## src/rtl/clkrst_pkg.sv

```systemverilog
// clkrst_pkg: shared definitions for the clock/reset power-up sequencer.
// Holds the 3-bit state encoding, default timing constants and a small
// saturating-increment helper for the retry counter.
package clkrst_pkg;

  localparam int STATE_W = 3;

  // State encoding, also exported on seq_state for debug/status
  localparam logic [STATE_W-1:0] ST_IDLE      = 3'd0;
  localparam logic [STATE_W-1:0] ST_PLL_RST   = 3'd1;
  localparam logic [STATE_W-1:0] ST_WAIT_LOCK = 3'd2;
  localparam logic [STATE_W-1:0] ST_REL_M     = 3'd3;
  localparam logic [STATE_W-1:0] ST_REL_CAM   = 3'd4;
  localparam logic [STATE_W-1:0] ST_REL_P     = 3'd5;
  localparam logic [STATE_W-1:0] ST_RUN       = 3'd6;
  localparam logic [STATE_W-1:0] ST_FAIL      = 3'd7;

  typedef enum logic [STATE_W-1:0] {
    S_IDLE      = ST_IDLE,
    S_PLL_RST   = ST_PLL_RST,
    S_WAIT_LOCK = ST_WAIT_LOCK,
    S_REL_M     = ST_REL_M,
    S_REL_CAM   = ST_REL_CAM,
    S_REL_P     = ST_REL_P,
    S_RUN       = ST_RUN,
    S_FAIL      = ST_FAIL
  } state_t;

  // Default timing constants (cycles of the reference clock)
  localparam int DEF_CNT_W        = 16;
  localparam int DEF_RST_HOLD     = 16;
  localparam int DEF_LOCK_TIMEOUT = 4000;
  localparam int DEF_LOCK_STABLE  = 64;
  localparam int DEF_STAGGER      = 8;
  localparam int DEF_RETRY_MAX    = 3;

  // Retry counter increment that sticks at its maximum value
  function automatic logic [1:0] sat_inc2(input logic [1:0] v);
    return (v == 2'd3) ? v : v + 2'd1;
  endfunction

endpackage

```

## src/rtl/sync2_lvl.sv

```systemverilog
// sync2_lvl: generic two-flop level synchronizer with asynchronous
// active-high reset. Outputs clear to 0 on reset; adds two cycles of latency.
module sync2_lvl #(
  parameter int WIDTH = 1
) (
  input  logic             clk,
  input  logic             reset,
  input  logic [WIDTH-1:0] d,
  output logic [WIDTH-1:0] q
);

  logic [WIDTH-1:0] meta_reg;
  logic [WIDTH-1:0] sync_reg;

  // Two-stage capture of the asynchronous level into the clk domain
  always_ff @(posedge clk or posedge reset) begin
    if (reset) begin
      meta_reg <= '0;
      sync_reg <= '0;
    end else begin
      meta_reg <= d;
      sync_reg <= meta_reg;
    end
  end

  assign q = sync_reg;

endmodule

```

## src/rtl/clkrst_seq.sv

```systemverilog
// clkrst_seq: power-up / recovery sequencer for the board clock-reset tree.
// Holds the PLL in reset, waits for a stable lock (with timeout and retry),
// then releases the mclk, camera and pixel domain resets in turn.
// Build option LOCKLOSS_RECOVER_EN: when defined, a lock loss in RUN restarts
// the sequence; when undefined, RUN ignores lock loss and reports it on the
// sticky lock_lost output instead.
// All outputs are registered and computed from the next state.
module clkrst_seq
  import clkrst_pkg::*;
#(
  parameter int RST_HOLD     = DEF_RST_HOLD,
  parameter int LOCK_TIMEOUT = DEF_LOCK_TIMEOUT,
  parameter int LOCK_STABLE  = DEF_LOCK_STABLE,
  parameter int STAGGER      = DEF_STAGGER,
  parameter int RETRY_MAX    = DEF_RETRY_MAX,
  parameter int CNT_W        = DEF_CNT_W
) (
  input  logic       clk,
  input  logic       reset,
  input  logic       pll_lock,
  input  logic       sw_rst_req,
  output logic       pll_rst,
  output logic       rst_m_n,
  output logic       rst_cam_n,
  output logic       rst_p_n,
  output logic       seq_done,
  output logic       seq_fail,
  output logic [1:0] retry_cnt,
  output logic [2:0] seq_state
`ifndef LOCKLOSS_RECOVER_EN
  ,
  output logic       lock_lost
`endif
);

  // Terminal counts: a phase of N cycles ends when the counter reads N-1
  localparam logic [CNT_W-1:0] HOLD_LAST    = CNT_W'(RST_HOLD - 1);
  localparam logic [CNT_W-1:0] TIMEOUT_LAST = CNT_W'(LOCK_TIMEOUT - 1);
  localparam logic [CNT_W-1:0] STABLE_LAST  = CNT_W'(LOCK_STABLE - 1);
  localparam logic [CNT_W-1:0] STAGGER_LAST = CNT_W'(STAGGER - 1);
  localparam logic [1:0]       RETRY_LIM    = 2'(RETRY_MAX);

  logic             lock_s;
  state_t           state_reg, state_next;
  logic [CNT_W-1:0] cnt_reg, cnt_next;
  logic [CNT_W-1:0] stable_reg, stable_next;
  logic [1:0]       retry_reg, retry_next;
  logic             restart;
  logic             fail_attempt;
  logic             pll_rst_reg, pll_rst_next;
  logic             rst_m_n_reg, rst_m_n_next;
  logic             rst_cam_n_reg, rst_cam_n_next;
  logic             rst_p_n_reg, rst_p_n_next;
  logic             done_reg, done_next;
  logic             fail_reg, fail_next;
`ifndef LOCKLOSS_RECOVER_EN
  logic             lost_reg, lost_next;
`endif

  sync2_lvl #(.WIDTH(1)) u_lock_sync (
    .clk   (clk),
    .reset (reset),
    .d     (pll_lock),
    .q     (lock_s)
  );

  // Next-state, retry, counters and registered-output values
  always_comb begin
    state_next   = state_reg;
    retry_next   = retry_reg;
    restart      = 1'b0;
    fail_attempt = 1'b0;

    if (sw_rst_req && (state_reg != S_IDLE)) begin
      // Software restart wins over timeout and lock loss
      state_next = S_PLL_RST;
      retry_next = 2'd0;
      restart    = 1'b1;
    end else begin
      case (state_reg)
        S_IDLE:      state_next = S_PLL_RST;
        S_PLL_RST:   if (cnt_reg == HOLD_LAST) state_next = S_WAIT_LOCK;
        S_WAIT_LOCK: begin
          // A stable lock completing on the timeout cycle still counts as success
          if (lock_s && (stable_reg == STABLE_LAST)) state_next = S_REL_M;
          else if (cnt_reg == TIMEOUT_LAST)          fail_attempt = 1'b1;
        end
        S_REL_M: begin
          if (!lock_s)                       fail_attempt = 1'b1;
          else if (cnt_reg == STAGGER_LAST)  state_next = S_REL_CAM;
        end
        S_REL_CAM: begin
          if (!lock_s)                       fail_attempt = 1'b1;
          else if (cnt_reg == STAGGER_LAST)  state_next = S_REL_P;
        end
        S_REL_P: begin
          if (!lock_s) fail_attempt = 1'b1;
          else         state_next = S_RUN;
        end
        S_RUN: begin
`ifdef LOCKLOSS_RECOVER_EN
          // Lock loss while running starts a fresh sequence
          if (!lock_s) begin
            state_next = S_PLL_RST;
            retry_next = 2'd0;
          end
`endif
        end
        S_FAIL:  state_next = S_FAIL;
        default: state_next = S_IDLE;
      endcase

      if (fail_attempt) begin
        retry_next = sat_inc2(retry_reg);
        state_next = (retry_next == RETRY_LIM) ? S_FAIL : S_PLL_RST;
      end
    end

    // A restart from PLL_RST re-enters the same state, so it also clears the counter
    cnt_next    = ((state_next != state_reg) || restart) ? '0 : cnt_reg + 1'b1;
    stable_next = ((state_reg == S_WAIT_LOCK) && lock_s) ? stable_reg + 1'b1 : '0;

    pll_rst_next   = (state_next == S_IDLE) || (state_next == S_PLL_RST) ||
                     (state_next == S_FAIL);
    rst_m_n_next   = (state_next == S_REL_M) || (state_next == S_REL_CAM) ||
                     (state_next == S_REL_P) || (state_next == S_RUN);
    rst_cam_n_next = (state_next == S_REL_CAM) || (state_next == S_REL_P) ||
                     (state_next == S_RUN);
    rst_p_n_next   = (state_next == S_REL_P) || (state_next == S_RUN);
    done_next      = (state_next == S_RUN);
    fail_next      = (state_next == S_FAIL);
`ifndef LOCKLOSS_RECOVER_EN
    lost_next      = sw_rst_req ? 1'b0 : (lost_reg || ((state_reg == S_RUN) && !lock_s));
`endif
  end

  // State, counters and output registers
  always_ff @(posedge clk or posedge reset) begin
    if (reset) begin
      state_reg     <= S_IDLE;
      cnt_reg       <= '0;
      stable_reg    <= '0;
      retry_reg     <= 2'd0;
      pll_rst_reg   <= 1'b1;
      rst_m_n_reg   <= 1'b0;
      rst_cam_n_reg <= 1'b0;
      rst_p_n_reg   <= 1'b0;
      done_reg      <= 1'b0;
      fail_reg      <= 1'b0;
    end else begin
      state_reg     <= state_next;
      cnt_reg       <= cnt_next;
      stable_reg    <= stable_next;
      retry_reg     <= retry_next;
      pll_rst_reg   <= pll_rst_next;
      rst_m_n_reg   <= rst_m_n_next;
      rst_cam_n_reg <= rst_cam_n_next;
      rst_p_n_reg   <= rst_p_n_next;
      done_reg      <= done_next;
      fail_reg      <= fail_next;
    end
  end

`ifndef LOCKLOSS_RECOVER_EN
  // Sticky record of a lock loss seen while running
  always_ff @(posedge clk or posedge reset) begin
    if (reset) lost_reg <= 1'b0;
    else       lost_reg <= lost_next;
  end

  assign lock_lost = lost_reg;
`endif

  assign pll_rst   = pll_rst_reg;
  assign rst_m_n   = rst_m_n_reg;
  assign rst_cam_n = rst_cam_n_reg;
  assign rst_p_n   = rst_p_n_reg;
  assign seq_done  = done_reg;
  assign seq_fail  = fail_reg;
  assign retry_cnt = retry_reg;
  assign seq_state = state_reg;

endmodule

```

## config.mk

```make
export PLATFORM = asap7
export DESIGN_NAME = clkrst_seq
export DESIGN_NICKNAME = d
export VERILOG_FILES = /design/src/rtl/clkrst_pkg.sv /design/src/rtl/sync2_lvl.sv /design/src/rtl/clkrst_seq.sv
export SDC_FILE = /design/constraint.sdc
export NUM_CORES = 1
export LEC_CHECK = 0
export ABC_CLOCK_PERIOD_IN_PS = 460
export BUFFER_PORTS_ARGS = -buffer_cell BUFx2_ASAP7_75t_R
export CAP_MARGIN = 20
export CORE_MARGIN = 1
export CORE_UTILIZATION = 30
export CORNER = TC
export CTS_BUF_LIST = BUFx4_ASAP7_75t_R
export DETAILED_ROUTE_END_ITERATION = 8
export PLACE_DENSITY = 0.53
export SYNTH_ARGS = -nofsm -noshare
export SYNTH_HDL_FRONTEND = slang
export SYNTH_SLANG_ARGS = --single-unit
```

## constraint.sdc

```tcl
# times in ps, capacitances in fF
create_clock -name clk -period 460 [get_ports clk]
set_input_delay 92 -clock clk [delete_from_list [all_inputs] [get_ports clk]]
set_output_delay 92 -clock clk [all_outputs]
set_load 2 [all_outputs]
```

=== Word-level counts from Yosys, hierarchy flattened ===
Cells that the tools add are included.

* Add/sub/neg operators: 3
* Equality and inequality tests: 20
* Multiplexer cells: 23
* Reduce and logical (&&, ||, !) cells: 20

{| class="wikitable"
|+ Operators with widths
! kind !! count
|-
| 16-bit by 1-bit adder with 16-bit output (second input constant) || 2
|-
| 16-bit two-way mux || 2
|-
| 3-bit two-way mux || 10
|-
| 3-bit == test (second input constant) || 8
|-
| 3-bit one-hot mux with 7 select lines || 1
|-
| 16-bit by 12-bit == test with 1-bit output (second input constant) || 1
|-
| 16-bit by 3-bit == test with 1-bit output (second input constant) || 1
|-
| 16-bit by 4-bit == test with 1-bit output (second input constant) || 1
|-
| 16-bit by 6-bit == test with 1-bit output (second input constant) || 1
|-
| 1-bit logical OR || 10
|-
| 3-bit by 2-bit == test with 1-bit output (second input constant) || 3
|-
| 3-bit by 1-bit == test with 1-bit output (second input constant) || 2
|-
| 3-bit logical NOT || 2
|-
| 1-bit two-way mux || 6
|-
| 2-bit two-way mux || 3
|-
| 2-bit == test (second input constant) || 2
|-
| 1-bit logical AND || 4
|-
| 3-bit inequality test || 1
|-
| 3-bit nonzero test || 1
|-
| 3-bit OR reduction || 1
|-
| 2-bit by 1-bit adder with 2-bit output (second input constant) || 1
|-
| 1-bit one-hot mux with 2 select lines || 1
|-
| 2-bit nonzero test || 1
|-
| 1-bit logical NOT || 1
|}

* Flip-flop bits (word level): 46
* Input bits: 4
* Logic and storage cells: 79

=== Depth between registers and ports, before layout ===
Gate-level depths: netlist of the first run.

* Depth after elaboration: 11
* Gate-level depth with buffers: 11
* Mapped depth without buffers: 8

=== Modules after synthesis ===
A second synthesis of the first run with hierarchy kept.

* Cells, all modules: 249
* Area, all modules: 40.139 µm²

{| class="wikitable"
|+ By module, submodules not included
! module !! instances !! cells an instance !! area an instance (µm²) !! seq. area each (µm²)
|-
| clkrst_seq || 1 || 243 || 39.118 || 16.680
|-
| sync2_lvl || 1 || 6 || 1.021 || 0.758
|}

=== Worst setup path after synthesis of the first run ===
Ideal clock, no wire load.

* Path type: register -> register
* Start point: register stable_reg[0]
* End point: register stable_reg[15]
* Setup time: 18.8 ps
* Arrival time: 376.8 ps
* Required time: 441.2 ps
* Path slack: 64.5 ps
* Cell stages (with the launch flop): 8
* Buffers on the path: 0
* Cell sequence: DFFASRHQNx1 > OR5x1 > OR3x1 > OR4x1 > OR3x1 > OR4x1 > XOR2x2 > AND2x2

* Word-level cells in the longest chain between the ends: 2

{| class="wikitable"
|+ RTL lines
! element !! line !! text
|-
| start, declared || clkrst_seq.sv:46 || <nowiki>logic [CNT_W-1:0] stable_reg, stable_next;</nowiki>
|-
| start signal, assigned || clkrst_seq.sv:153 || <nowiki>stable_reg <= stable_next;</nowiki>
|-
| 16-bit by 1-bit adder with 16-bit output || clkrst_seq.sv:121 || <nowiki>stable_next = ((state_reg == S_WAIT_LOCK) && lock_s) ? stable_reg + 1'b1 : '0;</nowiki>
|-
| 16-bit two-way mux || clkrst_seq.sv:121 ||
|-
| net stable_next[15] || clkrst_seq.sv:46 ||
|}

The timed path passes the listed nets, and every way through them passes these cells.
A chain may end at the register's enable or synchronous reset.

=== Worst setup path after layout of the first run ===
Same ends and word-level chain as after synthesis.

==> results of run 1 <==
## worst paths after layout
kind | startpoint | to | slack, ps
max reg2reg | stable_reg[0]$_DFF_PP0_ | stable_reg[15]$_DFF_PP0_ | 46
max | stable_reg[0]$_DFF_PP0_ | stable_reg[15]$_DFF_PP0_ | 46
min reg2reg | u_lock_sync.meta_reg$_DFF_PP0_ | u_lock_sync.q$_DFF_PP0_ | 49
max in group asynchronous | reset | seq_state[1]$_DFF_PP0_ | 313
min | pll_lock | u_lock_sync.meta_reg$_DFF_PP0_ | 31
min in group asynchronous | reset | u_lock_sync.meta_reg$_DFF_PP0_ | 56
## worst register-to-register path: stages, from the launching register on
cell and delay, ps:
DFFASRHQNx1 79, OR5x1 69, OR3x1 49, OR4x1 54, OR3x1 47, OR4x1 48, XOR2x2 36, AND2x2 19
## power breakdown
part | leakage [nW] | internal [mW] | total, mW | switching (mW)
sequential | 6.70 | 0.0680 | 0.0691 | 0.00118
combinational | 22.9 | 0.00302 | 0.0119 | 0.00882
clock | 0.878 | 0.0228 | 0.0631 | 0.0403
## cells by family after synthesis
family	count (synthesis)
AOI/OAI and AO/OA	33
DFF	46
buffers and inverters	32
and+or+nand+nor	117
xor gates and xnor gates	16
other	1
## layer usage
layer / wire (um) / track usage (%) / vias to the layer above
M7: 0 / 0 / -
M6: 0 / 0 / 0
M5: 13 / 1.49 / 0
M4: 31 / 1.17 / 10
M3: 321 / 9.24 / 83
M2: 288 / 11.1 / 1353
M1: - / - / 932
## synthesized netlist by cell type
cell type / number
OR2x2: 8
INVx2: 3
AND5x1: 3
AO221x1: 2
NAND2x1: 16
AO32x1: 1
AOI221x1: 1
OAI21x1: 10
OR5x1: 4
OA21x2: 4
NOR2x1: 5
OR3x1: 11
NAND3x1: 2
AO21x1: 5
AND3x1: 24
INVx1: 19
BUFx2: 4
AOI211x1: 1
XNOR2x2: 12
BUFx3: 5
BUFx6f: 1
NOR3x1: 18
XOR2x2: 4
TIEHIx1: 1
OA211x2: 4
DFFASRHQNx1: 46
AND2x2: 9
OR4x1: 8
AOI21x1: 4
AO22x1: 1
AND4x1: 9
## layout make-up
type,count,area share [%]
tap,82,5.49
tie,46,4.62
inverter,22,2.34
multi-input combinational,166,42.7
sequential,46,40.0
timing repair buffer,18,3.11
clock inverter,3,0.569
clock buffer,5,1.17
## through the flow
step / hold WS [ps] / util, % / cell area, um2 / worst slack (ps)
floorplan: 46.6 / - / 39.9 / 64.5
global placement: 51.5 / 34.6 / 42.8 / 55.2
CTS: 29.9 / 35.2 / 43.6 / 47.8
global route: 27.3 / 35.2 / 43.6 / 33.1
detailed placement: 51.1 / 34.6 / 42.8 / 50.2
finish: 30.7 / 35.2 / 43.6 / 46.4
==> impl_metrics.ini, run 1 <==
[sta]
fin_setup_tns_ps = 0
drv_slew = 0
finalSetupViolCount = 0
hold_viol_final = 0
post-route-period-util_pct = 89.9
max_slew.worst_pin.slew_ps = 129
fmaxAchievable_ghz = 2.42
finClkSkew_ps = 4.43
rsz0062_at_grt = no
slew_headroom_pct = 59.7
post-route-min-period_ps = 414

[detailed_routing]
ant_nets = 0
drc = 0
drtIter0Drc = 47
wirelength_um = 654
first_pass_iters = 4
post_drt_wl_per_cell_um = 1.69
num_vias = 2378
vias_per_cell = 6.13

[final_layout]
nets = 309
final-instance-count-excl-fill = 388
drive_above_1_share_pct = 23.2
diodes = 0
fillers = 629
mostFrequentLayoutCells = DFFASRHQNx1, TIEHIx1, AND3x1, INVx1, NOR3x1
ff_latch_area_um2 = 17.4
multi_input_area_um2 = 18.6
syn_to_final_growth_pct = 14.8

[min_path]
min_path_cells = 1
hp-class = in -> reg

[global_route]
grt_pass1_vias = 2157
grt_max_degree = 28
grt_pass1_wl_um = 1060
grt-ovfl-total = 0
grt_usage_pct = 4.70

[clock_network]
cts_setup_buffers = 0
cts_max_path_buffers = 2
path_clk_slew_ps = 27
cts_resized = 0
cts.sinks = 46
holdBufCountCts = 0
clock_latency_ps = 59
cts_tree = built
cts-buffers-inserted = 5
cts_max_level = 2
cts_root_buf = BUFx4

[critical_path]
slowest_delay_ps = 79
cp_slowest_cell = DFFASRHQNx1
critPathBufInv = 0
endpoint_kind = register
ff2ff_path_depth = 7
worstPathRequired_ps = 505
cp.depth = 7
critPathMaxFanout = 5
cp-start-kind = register
path_cells = OR5x1 > OR3x1 > OR4x1 > OR3x1 > OR4x1 > XOR2x2 > AND2x2
crit_type = reg -> reg
cp_top_family = simple AND/OR/NAND/NOR gates
crit_arrival_ps = 459

[synthesis]
syn_inst = 245
yosysTopAreaCellShare_pct = 46.0
avgSynthCellArea_um2 = 0.155
yosys.area.top_type = DFFASRHQNx1
synth_fa_ha_area_share_pct = 0
synth-xor-area-share_pct = 6.76
synthTopCellsByArea = DFFASRHQNx1, NOR3x1, AND3x1, XNOR2x2, NAND2x1
seq_area_frac_synth_pct = 46.0
synth_compound_area_share_pct = 10.2
netlist_area_um2 = 37.9
ys_types = 31
ys_ff_latch = 46
synth_simple_gate_area_share_pct = 32.0
synth_comb_area_leader = simple AND/OR/NAND/NOR gates
yosys_warnings = 1

[die]
fp-row-count = 41
ioPinCount = 16
die_h_um = 13.2
initial_core_util_pct = 30.7
die_area_um2 = 175
core-area_um2 = 124
die_w_um = 13.2

[placed_design]
dp_cells = 380
place_congestion = 0.553
dp.final_hpwl_um = 470
port_buffers = 15

[outcome]
status = finished clean

[power_and_ir_drop]
p_per_area_mw_per_mm2 = 3310
p_leak_nw = 30.5
p_total_uw = 144
ir_drop_uv = 1620

[flow_run]
drv_cap = 0
Power figures use the tool's default switching activity.
==> run 2, diff against run 1 <==
--- a/config.mk
+++ b/config.mk
@@ -7,13 +7,11 @@
 export LEC_CHECK = 0
 export ABC_CLOCK_PERIOD_IN_PS = 460
 export BUFFER_PORTS_ARGS = -buffer_cell BUFx2_ASAP7_75t_R
-export CAP_MARGIN = 20
 export CORE_MARGIN = 1
 export CORE_UTILIZATION = 30
 export CORNER = TC
 export CTS_BUF_LIST = BUFx4_ASAP7_75t_R
 export DETAILED_ROUTE_END_ITERATION = 8
-export PLACE_DENSITY = 0.53
 export SYNTH_ARGS = -nofsm -noshare
 export SYNTH_HDL_FRONTEND = slang
 export SYNTH_SLANG_ARGS = --single-unit
==> constraint.sdc (replaced) <==
# times in ps, capacitances in fF
create_clock -name clk -period 460 [get_ports clk]
set_input_delay 92 -clock clk [delete_from_list [all_inputs] [get_ports clk]]
set_output_delay 92 -clock clk [all_outputs]
set_load 10 [all_outputs]
==> impl_metrics.ini, run 2 (same netlist as run 1, synthesis figures left out) <==
[sta]
max_slew.worst_pin.slew_ps = 110
hold_viol_final = 0
post-route-period-util_pct = 90.0
slew_headroom_pct = 65.6
fmaxAchievable_ghz = 2.42
rsz0062_at_grt = no
finalSetupViolCount = 0
whs_ps = 33.0
drv_slew = 0
post-route-min-period_ps = 414
finClkSkew_ps = 3.94
fin_setup_tns_ps = 0

[die]
die_h_um = 13.2
ioPinCount = 16
fp-row-count = 41
die_area_um2 = 175
initial_core_util_pct = 30.7
core-area_um2 = 124
die_w_um = 13.2

[critical_path]
cp-start-kind = register
crit_arrival_ps = 454
r2r-start = stable_reg[0]$_DFF_PP0_
endpoint_kind = register
timing.rr.end = stable_reg[15]$_DFF_PP0_
crit_type = reg -> reg
critPathMaxFanout = 5
ff2ff_path_depth = 7
worstPathRequired_ps = 500
r2r_setup_slack_ps = 46

[min_path]
min_from = pll_lock
hold_path_end = u_lock_sync.meta_reg$_DFF_PP0_
hp-class = in -> reg
min_path_cells = 1

[power_and_ir_drop]
p_per_area_mw_per_mm2 = 3210
switchingPower_uw = 47.2
p_seq_share_pct = 49.5
p_leak_nw = 30.3
p_int_uw = 92.5
combPwrFrac_pct = 8.4
p_clk_share_pct = 42.1
p_sw_share_pct = 33.8
ir_drop_uv = 1430

[final_layout]
mostFrequentLayoutCells = DFFASRHQNx1, TIEHIx1, AND3x1, INVx1, NOR3x1
nets = 309
diodes = 0
drive_above_1_share_pct = 23.2
syn_to_final_growth_pct = 14.6

[detailed_routing]
ant_nets = 0
routed.top_layer = M5
wirelength_um = 610
dr_wl_m4_um = 28
first_pass_iters = 4
drtIter0Drc = 75
vias_per_cell = 6.15
num_vias = 2385
wl_m2_um = 267
wl_m3_um = 303
drc = 0
post_drt_wl_per_cell_um = 1.57

[placed_design]
port_buffers = 15
dp.final_hpwl_um = 447
place_congestion = 0.540

[clock_network]
path_clk_slew_ps = 25
cts-buffers-inserted = 5
clock_latency_ps = 57
cts_max_level = 2
cts_max_path_buffers = 2
cts_tree = built
cts.sinks = 46
cts_resized = 0
cts_root_buf = BUFx4
holdBufCountCts = 0
cts_setup_buffers = 0

[flow_run]
drv_cap = 0

[global_route]
grt_usage_pct = 4.41
grt_pass1_wl_um = 1030
grt_max_degree = 29
grt-ovfl-total = 0
grt_pass1_vias = 2152

[outcome]
status = finished clean
==> run 2: worst max-delay path, stage by stage, from the launching register on <==
cell,delay (ps)
DFFASRHQNx1,78
OR5x1,68
OR3x1,48
OR4x1,53
OR3x1,46
OR4x1,47
XOR2x2,36
AND2x2,19
==> run 2: worst max-delay path by stage <==
stage	from	endpoint	slack [ps]	depth (start not counted)
2_1_floorplan	stable_reg[0]$_DFF_PP0_	stable_reg[15]$_DFF_PP0_	64	7
3_3_place_gp	stable_reg[0]$_DFF_PP0_	stable_reg[15]$_DFF_PP0_	55	7
3_5_place_dp	stable_reg[0]$_DFF_PP0_	stable_reg[15]$_DFF_PP0_	51	7
4_1_cts	stable_reg[0]$_DFF_PP0_	stable_reg[15]$_DFF_PP0_	46	7
5_1_grt	stable_reg[0]$_DFF_PP0_	stable_reg[15]$_DFF_PP0_	37	7
6_report	stable_reg[0]$_DFF_PP0_	stable_reg[15]$_DFF_PP0_	46	7
==> run 2: routing by layer <==
metal  global-route usage, %  vias to the layer above
M7                         0                        -
M6                         0                        0
M5                      1.26                        0
M4                     0.989                       10
M3                      8.85                       76
M2                      10.5                     1367
M1                         -                      932
==> run 2: cell type report <==
class                   instances  area (um2)
clock inverters                 3       0.175
repair buffers                 18        1.36
fillers                       587        80.3
inverters                      22        1.02
multi-input cells             166        18.6
flip-flops and latches         46        17.4
well taps                      82        2.39
tie cells                      46        2.01
clock buffers                   5       0.510
==> run 2: power groups by stage <==
stage / clock network [mW] / logic, mW / registers [mW]
final: 0.0588 / 0.0118 / 0.0692
after global routing: 0.0636 / 0.0127 / 0.0692
after CTS: 0.0607 / 0.0119 / 0.0692
after detailed placement: 0 / 0.0118 / 0.0715
after global placement: 0 / 0.0117 / 0.0715
after floorplan: 0 / 0.0103 / 0.0713
==> run 2: metrics by stage <==
step           worst slack (ps)  power (mW)  util, %  cells  area [um2]
2_1_floorplan              64.5      0.0816        -    290        39.9
3_3_place_gp               55.5      0.0832     34.6    380        42.8
3_5_place_dp               51.2      0.0833     34.6    380        42.8
4_1_cts                    46.2       0.142     35.1    388        43.5
5_1_grt                    37.0       0.146     35.1    388        43.5
6_report                   46.1       0.140     35.1    388        43.5
